`src/rtl/rs_pkg.sv`:
```
// Shared definitions for the RS decoder datapath: word width, the buffered
// word layout and the saturating-counter helper.
package rs_pkg;

  localparam int unsigned DATA_WIDTH = 8;

  // One decoded word together with its sidebands, as stored in the buffer.
  typedef struct packed {
    logic                  isos;
    logic                  err;
    logic [DATA_WIDTH-1:0] data;
  } rs_word_t;

  // True when the low 'width' bits of 'value' are all ones, i.e. a counter
  // of that width has reached its saturation point.
  function automatic logic cnt_is_max(input logic [31:0] value,
                                      input int unsigned width);
    logic [31:0] mask;
    mask = (width >= 32) ? '1 : ((32'd1 << width) - 32'd1);
    return (value & mask) == mask;
  endfunction

endpackage

```
`src/rtl/rs_dec_outbuf_if.sv`:
```
// Decoder-side and downstream-side word streams of the RS output buffer.
// The master view belongs to the buffer, the slave view to its surroundings.
interface rs_dec_outbuf_if
  import rs_pkg::*;
#(
  parameter int unsigned DATA_WIDTH = rs_pkg::DATA_WIDTH
);

  logic                  dec_vld;
  logic [DATA_WIDTH-1:0] dec_data;
  logic                  dec_isos;
  logic                  RDE_ERROR;

  logic                  out_vld;
  logic                  out_rdy;
  logic [DATA_WIDTH-1:0] out_data;
  logic                  out_isos;
  logic                  out_err;

  modport master (
    input  dec_vld, dec_data, dec_isos, RDE_ERROR, out_rdy,
    output out_vld, out_data, out_isos, out_err
  );

  modport slave (
    output dec_vld, dec_data, dec_isos, RDE_ERROR, out_rdy,
    input  out_vld, out_data, out_isos, out_err
  );

endinterface

```
`src/rtl/rs_sync_fifo.sv`:
```
// Synchronous show-ahead FIFO with explicit occupancy tracking. A push into
// a full FIFO is accepted only when a pop frees the head in the same cycle;
// otherwise it is reported on 'drop' and the contents stay untouched.
module rs_sync_fifo #(
  parameter int unsigned WIDTH = 10,
  parameter int unsigned DEPTH = 16
) (
  input  logic                     clk,
  input  logic                     rstn,
  input  logic                     push_req,
  input  logic [WIDTH-1:0]         wr_data,
  input  logic                     rd_rdy,
  output logic                     rd_vld,
  output logic [WIDTH-1:0]         rd_data,
  output logic [$clog2(DEPTH):0]   level,
  output logic                     drop
);

  localparam int unsigned AW = $clog2(DEPTH);
  localparam int unsigned LW = AW + 1;

  logic [WIDTH-1:0] mem [DEPTH];
  logic [AW-1:0]    wr_ptr;
  logic [AW-1:0]    rd_ptr;
  logic [LW-1:0]    level_q;
  logic             full;
  logic             empty;
  logic             push;
  logic             pop;

  // Push/pop qualification and head presentation.
  always_comb begin
    full    = (level_q == LW'(DEPTH));
    empty   = (level_q == '0);
    pop     = !empty && rd_rdy;
    push    = push_req && (!full || pop);
    drop    = push_req && full && !pop;
    rd_vld  = !empty;
    // Head is read from registered storage; masked to zero while empty so
    // no stale or uninitialised entry is ever visible after reset.
    rd_data = empty ? '0 : mem[rd_ptr];
    level   = level_q;
  end

  // Storage write; entries need no reset because 'level' gates visibility.
  always_ff @(posedge clk) begin
    if (push) begin
      mem[wr_ptr] <= wr_data;
    end
  end

  // Pointers and occupancy.
  always_ff @(posedge clk) begin
    if (!rstn) begin
      wr_ptr  <= '0;
      rd_ptr  <= '0;
      level_q <= '0;
    end else begin
      if (push) begin
        wr_ptr <= wr_ptr + AW'(1);
      end
      if (pop) begin
        rd_ptr <= rd_ptr + AW'(1);
      end
      case ({push, pop})
        2'b10:   level_q <= level_q + LW'(1);
        2'b01:   level_q <= level_q - LW'(1);
        default: level_q <= level_q;
      endcase
    end
  end

endmodule

```
`src/rtl/rs_dec_outbuf.sv`:
```
// Output buffer and statistics stage behind the RS decoder: queues decoded
// words with their sidebands, never stalls the decoder, and keeps saturating
// error / ordered-set counts plus a sticky overflow flag.
module rs_dec_outbuf
  import rs_pkg::*;
#(
  parameter int unsigned DATA_WIDTH = rs_pkg::DATA_WIDTH,
  parameter int unsigned DEPTH      = 16,
  parameter int unsigned CNT_WIDTH  = 16
) (
  input  logic                   clk,
  input  logic                   rstn,
  input  logic                   rs_ena,
  input  logic                   clr_stat,
  rs_dec_outbuf_if.master        bus,
  output logic [$clog2(DEPTH):0] level,
  output logic                   ovf,
  output logic [CNT_WIDTH-1:0]   err_cnt,
  output logic [CNT_WIDTH-1:0]   isos_cnt
);

  typedef struct packed {
    logic                  isos;
    logic                  err;
    logic [DATA_WIDTH-1:0] data;
  } word_t;

  word_t wr_word;
  word_t rd_word;
  logic  push_req;
  logic  drop;

  // Enable gating and packing of the incoming word.
  always_comb begin
    push_req     = rs_ena && bus.dec_vld;
    wr_word.isos = bus.dec_isos;
    wr_word.err  = bus.RDE_ERROR;
    wr_word.data = bus.dec_data;
  end

  rs_sync_fifo #(
    .WIDTH ($bits(word_t)),
    .DEPTH (DEPTH)
  ) u_fifo (
    .clk      (clk),
    .rstn     (rstn),
    .push_req (push_req),
    .wr_data  (wr_word),
    .rd_rdy   (bus.out_rdy),
    .rd_vld   (bus.out_vld),
    .rd_data  (rd_word),
    .level    (level),
    .drop     (drop)
  );

  // Unpack the head entry onto the downstream stream.
  always_comb begin
    bus.out_data = rd_word.data;
    bus.out_isos = rd_word.isos;
    bus.out_err  = rd_word.err;
  end

  // Saturating statistics counters; clear wins over a same-cycle increment.
  always_ff @(posedge clk) begin
    if (!rstn) begin
      err_cnt  <= '0;
      isos_cnt <= '0;
    end else if (clr_stat) begin
      err_cnt  <= '0;
      isos_cnt <= '0;
    end else begin
      if (push_req && bus.RDE_ERROR && !cnt_is_max(32'(err_cnt), CNT_WIDTH)) begin
        err_cnt <= err_cnt + CNT_WIDTH'(1);
      end
      if (push_req && bus.dec_isos && !cnt_is_max(32'(isos_cnt), CNT_WIDTH)) begin
        isos_cnt <= isos_cnt + CNT_WIDTH'(1);
      end
    end
  end

  // Sticky overflow; a drop in the clearing cycle keeps it set.
  always_ff @(posedge clk) begin
    if (!rstn) begin
      ovf <= 1'b0;
    end else if (drop) begin
      ovf <= 1'b1;
    end else if (clr_stat) begin
      ovf <= 1'b0;
    end
  end

endmodule
```
`src/flat_wrapper.sv`:
```
// flat-port wrapper written by rule: the top's interface ports become plain ports
module rs_dec_outbuf_flat import rs_pkg::*;
#(
  parameter int unsigned DATA_WIDTH = rs_pkg::DATA_WIDTH,
  parameter int unsigned DEPTH      = 16,
  parameter int unsigned CNT_WIDTH  = 16
)
  (clk, rstn, rs_ena, clr_stat, level, ovf, err_cnt, isos_cnt, bus_dec_vld, bus_dec_data, bus_dec_isos, bus_RDE_ERROR, bus_out_rdy, bus_out_vld, bus_out_data, bus_out_isos, bus_out_err);
  rs_dec_outbuf_if #(.DATA_WIDTH(DATA_WIDTH)) bus_i ();
  input  logic clk;
  input  logic rstn;
  input  logic rs_ena;
  input  logic clr_stat;
  output logic [$clog2(DEPTH):0] level;
  output logic ovf;
  output logic [CNT_WIDTH-1:0] err_cnt;
  output logic [CNT_WIDTH-1:0] isos_cnt;
  input wire logic [$bits(bus_i.dec_vld)-1:0] bus_dec_vld;
  input wire logic [$bits(bus_i.dec_data)-1:0] bus_dec_data;
  input wire logic [$bits(bus_i.dec_isos)-1:0] bus_dec_isos;
  input wire logic [$bits(bus_i.RDE_ERROR)-1:0] bus_RDE_ERROR;
  input wire logic [$bits(bus_i.out_rdy)-1:0] bus_out_rdy;
  output wire logic [$bits(bus_i.out_vld)-1:0] bus_out_vld;
  output wire logic [$bits(bus_i.out_data)-1:0] bus_out_data;
  output wire logic [$bits(bus_i.out_isos)-1:0] bus_out_isos;
  output wire logic [$bits(bus_i.out_err)-1:0] bus_out_err;
  assign bus_i.dec_vld = bus_dec_vld;
  assign bus_i.dec_data = bus_dec_data;
  assign bus_i.dec_isos = bus_dec_isos;
  assign bus_i.RDE_ERROR = bus_RDE_ERROR;
  assign bus_i.out_rdy = bus_out_rdy;
  assign bus_out_vld = bus_i.out_vld;
  assign bus_out_data = bus_i.out_data;
  assign bus_out_isos = bus_i.out_isos;
  assign bus_out_err = bus_i.out_err;
  rs_dec_outbuf #(.DATA_WIDTH(DATA_WIDTH), .DEPTH(DEPTH), .CNT_WIDTH(CNT_WIDTH)) u_core (.clk(clk), .rstn(rstn), .rs_ena(rs_ena), .clr_stat(clr_stat), .bus(bus_i), .level(level), .ovf(ovf), .err_cnt(err_cnt), .isos_cnt(isos_cnt));
endmodule
```
`config.mk`:
```
export PLATFORM = asap7
export DESIGN_NAME = rs_dec_outbuf_flat
export DESIGN_NICKNAME = d
export VERILOG_FILES = /design/src/rtl/rs_pkg.sv /design/src/rtl/rs_dec_outbuf_if.sv /design/src/rtl/rs_sync_fifo.sv /design/src/rtl/rs_dec_outbuf.sv /design/src/flat_wrapper.sv
export SDC_FILE = /design/constraint.sdc
export NUM_CORES = 1
export LEC_CHECK = 0
export CAP_MARGIN = 25
export CORE_ASPECT_RATIO = 1.4
export CORE_MARGIN = 1
export CORE_UTILIZATION = 35
export CORNER = BC
export DETAILED_ROUTE_END_ITERATION = 12
export DONT_BUFFER_PORTS = 1
export PLACE_DENSITY = 0.51
export SETUP_SLACK_MARGIN = 10.0
export SKIP_CTS_REPAIR_TIMING = 1
export SLEW_MARGIN = 20
export SYNTH_ARGS = -nofsm -noshare
export SYNTH_HDL_FRONTEND = slang
export SYNTH_SLANG_ARGS = --single-unit
```
`constraint.sdc`:
```
# times in ps, capacitances in fF
create_clock -name clk -period 740 [get_ports clk]
set_clock_uncertainty 5 [all_clocks]
set_input_delay 74 -clock clk [delete_from_list [all_inputs] [get_ports clk]]
set_output_delay 74 -clock clk [all_outputs]
set_load 5 [all_outputs]
```
; Yosys cells after proc, flatten, opt, wreduce, memory -nomap -nowiden
; Memories as Yosys holds them, arrays and structs flattened. A register that Yosys moved wholly into a read port is not among the register bits.
; Index checks and enable logic that the tools add are counted.
[word_totals]
ff_bits = 46
ram_bits = 160
in_bits = 16
out_inout_bits = 49
wordCells = 46
memories = 1
[op_classes]
addsub = 6
n_eq_ne = 5
muxes = 8
bitwise_logic = 1
reduce_logical = 19
[mem_list]
columns = name, depth, width, rd, rd_clocked_by_memory_dff, write_ports, line_no
row1 = u_core.u_fifo.mem, 16, 10, 1, 1, 1, rs_sync_fifo.sv:22  ; logic [WIDTH-1:0] mem [DEPTH];
[op_table]
columns = op, n
row1 = $add 16x1->16 const B, 2
row2 = $eq 16x16->1 const B, 2
row3 = $mux 10, 1
row4 = $pmux 5 s2, 1
row5 = $logic_and 1x1->1, 9
row6 = $add 4x1->4 const B, 2
row7 = $mux 4, 2
row8 = $add 5x1->5 const B, 1
row9 = $eq 5x5->1 const B, 1
row10 = $logic_not 1->1, 5
row11 = $logic_not 5->1, 1
row12 = $sub 5x1->5 const B, 1
row13 = $mux 1, 4
row14 = $reduce_bool 2->1, 2
row15 = $eq 2x1->1 const B, 1
row16 = $eq 2x2->1 const B, 1
row17 = $reduce_or 2->1, 1
row18 = $logic_or 1x1->1, 1
row19 = $not 1->1, 1

; Longest topological paths before layout
[logic_depth]
ltp_word = 7
mapped_depth = 10
mapped_depth_nobuf = 10

; Hierarchy
; A second synthesis with hierarchy kept.
[unflattened]
cells_unflattened = 1153
area_unflattened_um2 = 144.925
[by_module_without_submodules]
columns = module, n_inst, cells_each, area_each_um2, seq_area_each_um2
row1 = rs_sync_fifo, 1, 959, 120.606, 51.613
row2 = rs_dec_outbuf, 1, 194, 24.319, 9.623

; Worst setup path after synthesis
; Ideal clock, no wire load.
[synth_path]
path_type = register -> output
startpoint = reg with a tool-made name
endpoint = out bus_out_err
arrival_ps = 183.5
required_ps = 661.0
slack_ps = 477.5
stages_incl_launch_ff = 9
path_buffers = 3
cell_sequence = DFFHQNx1 -> BUFx2 -> BUFx3 -> BUFx3 -> NAND2x1 -> OA211x2 -> AO21x1 -> OA21x2 -> AO21x1
[synth_rtl]
columns = element, line_no
row1 = end: declaration, flat_wrapper.sv:26  ; output wire logic [$bits(bus_i.out_err)-1:0] bus_out_err;

==> flow_summary.toml <==
[status]
status = "finished, final reports clean"

[synth]
yosysWarnings = 1
async_flop_share_pct = 0
synth_area_leaders = "DFFHQNx1, AO21x1, NOR2x1, NAND2x1, OA211x2"
synthXorXnorAreaFrac_pct = 1.239
synth_comb_area_leader = "simple AND/OR/NAND/NOR gates"
syn_inst = 1171
syn_area_um2 = 144.7
ys_types = 34
synth_common_cells = "DFFHQNx1, AO21x1, NOR2x1, INVx1, NAND2x1"
synth_top_area_share_pct = 42.31
yosysMostFrequentCell = "DFFHQNx1"
seq_area_frac_synth_pct = 42.31
synth.avg_cell_area_um2 = 0.1236
yosys.area_share.simple_pct = 26.26
ys.flop_type = "DFFHQNx1"
synth_top_area_cell = "DFFHQNx1"
synth_adder_area_share_pct = 0.2821
ys_ff_latch = 210
synth-compound-area-share_pct = 21.33
synth_fp_nets = 1189

[floorplan]
die_w_um = 19.19
die_y_um = 26.06
row_count = 88
dieArea_um2 = 500.0
core_area_um2 = 406.7
initial_core_util_pct = 35.59
io_pins = 65

[cts]
clk_path_buf_depth = 3
numCtsBuffers = 13
clock_latency_ps = 64
h-tree-depth = 1
root_buffer = "BUFx8"
clkTransAtPathRegs_ps = 14
cts_sinks = 210
cts_tree = "built"

[place]
portBuffers = 0
hpwl_um = 2050
place_congestion = 0.5421

[sta]
tightest_slew_ps = 194.2
slew_headroom_pct = 39.30
fin_crit_sh_pct = 61.37
hold_viol = 0
tns_ps = 0
rsz0062_at_grt = "false"
max_freq_ghz = 2.202
hold_slack_ps = 6.351
fin_crit_ps = 454.1
setup_violations = 0
slew_violations = 0

[worst_setup_path]
start_kind = "flop"
end_kind = "output port"
reg2reg_depth = 5
cp_num_buf_inv = 2
cp_slowest_stage_delay_ps = 87
path_cells = "BUFx3 -> INVx1 -> OA211x2 -> OR3x1 -> OA21x2 -> AO21x1"
reg2reg_to = "u_core.u_fifo.mem[2][5]$_DFFE_PP_"
crit_arrival_ps = 375
cp_top_family = "buffers and inverters"
crit_slowest_cell = "INVx1"
required_ps = 661
r2r_slack_ps = 474
crit_type = "flop to output port"
crit_path_max_fanout = 41
rr_startpoint = "u_core.u_fifo.level[3]$_SDFFE_PN0P_"

[layout]
syn2layout_area_growth_pct = 3.264
drive_gt1_share_pct = 16.46
nFillCells = 1912
n_antenna_cell = 0
utilization_pct = 36.75
final_nets = 1123

[hold_path]
min_to = "u_core.u_fifo.wr_ptr[3]$_SDFFE_PN0P_"
min_path_type = "input pin to flop"
whs_path_depth = 1
min_from = "rstn"

[routing]
drtIter0Drc = 214
dr_wl_m3_um = 1596
m2_length_um = 1238
wl_m4_um = 229
vias = 9232
drt.antenna.violating_nets = 0
route.detailed.drc = 0
wire_per_inst_um = 2.411
totalWireLength_um = 3106
first_pass_iters = 3
viasPerCell = 7.168

[power_and_ir_drop]
cellLeakagePower_nw = 93.93
powerDensity_nw_per_um2 = 8508
peakVddDrop_uv = 2160

[global_routing]
grt-busiest-layer = "M3"
grt_pass1_wl_um = 4623
grt.m3_usage_pct = 16.23
m4_usage_pct = 2.447
grt_pass1_vias = 8413
m2_usage_pct = 15.64
track_usage_pct = 7.351
overflow = 0
grt_max_degree = 62

[flow_run]
timing.max_cap.violations = 0
## where the power goes
| part | switching (mW) | internal (mW) |
|---|---|---|
| clock | 0.166 | 0.178 |
| combinational | 0.186 | 0.195 |
| sequential | 0.0448 | 0.502 |
| total | 0.396 | 0.875 |
## worst reg2reg max path, delay by kind of cell (launching register included)
family	cells	stage delay, ps
simple gates	3	152
flops	1	45
compound gates	2	58
## metrics by stage
stage               setup slack [ps]  instances  total power, mW  area, um^2
floorplan                      477.5       1171           0.9062       144.7
global placement               356.1       1263           0.9401       143.4
detailed placement             357.1       1265           0.9444       144.1
CTS                            287.5       1287            1.278       149.4
global route                   266.3       1288            1.306       149.5
finish                         285.9       1288            1.272       149.5
## registers in the layout, indices dropped and copies added (netlist names), named ones only
signal,count
u_core.u_fifo.rd_ptr,4
u_core.ovf,1
u_core.u_fifo.mem,160
u_core.isos_cnt,16
u_core.u_fifo.level,5
u_core.err_cnt,16
u_core.u_fifo.wr_ptr,4
## kinds of logic after synthesis
group | after synthesis
compound gates | 312
simple gates | 419
xor+xnor | 11
buf+inv | 217
fa+ha+maj | 2
flops | 210
## cell type report
cell class | count | area [um^2] | area share (%)
multi-input combinational | 744 | 71.08 | 47.56
clock inverter | 5 | 0.7582 | 0.5073
tap | 176 | 5.132 | 3.434
timing repair buffer | 5 | 0.9477 | 0.6341
clock buffer | 17 | 4.549 | 3.044
inverter | 131 | 5.730 | 3.834
sequential | 210 | 61.27 | 40.99
## cells in the final DEF, fill, tap and decap left out, types with 2 or more instances in the layout
master	netlist	routed
OR2x2	9	9
OR3x1	52	52
XNOR2x1	2	2
BUFx2	73	3
AO21x1	175	175
XOR2x2	2	2
NAND3x1	3	3
AND5x1	11	11
AND2x2	16	16
BUFx8	0	3
AOI21x1	7	7
NOR3x1	3	3
OAI21x1	12	12
OA21x2	39	39
INVx1	131	131
XNOR2x2	7	7
BUFx16f	0	12
NAND2x1	115	115
OR4x1	11	11
NOR2x1	148	148
FAx1	2	2
AND3x1	33	33
OR5x1	5	5
AND4x1	7	7
DFFHQNx1	210	209
OA211x2	76	76
OR3x2	2	2
## per-layer routing
layer  vias up  part of all wire [%]
M7           -                     0
M6           0                     0
M5           0                   1.3
M4          37                   7.4
M3         318                    51
M2        5140                    40
M1        3737                     -
## worst max path at each step
stage	endpoint	slack, ps	depth (start not counted)
4_1_cts	bus_out_err	288	6
2_1_floorplan	bus_out_err	477	8
3_3_place_gp	bus_out_err	356	6
3_5_place_dp	bus_out_err	357	6
6_report	bus_out_err	286	6
5_1_grt	bus_out_err	266	6
(Power assumes the default switching activity.)
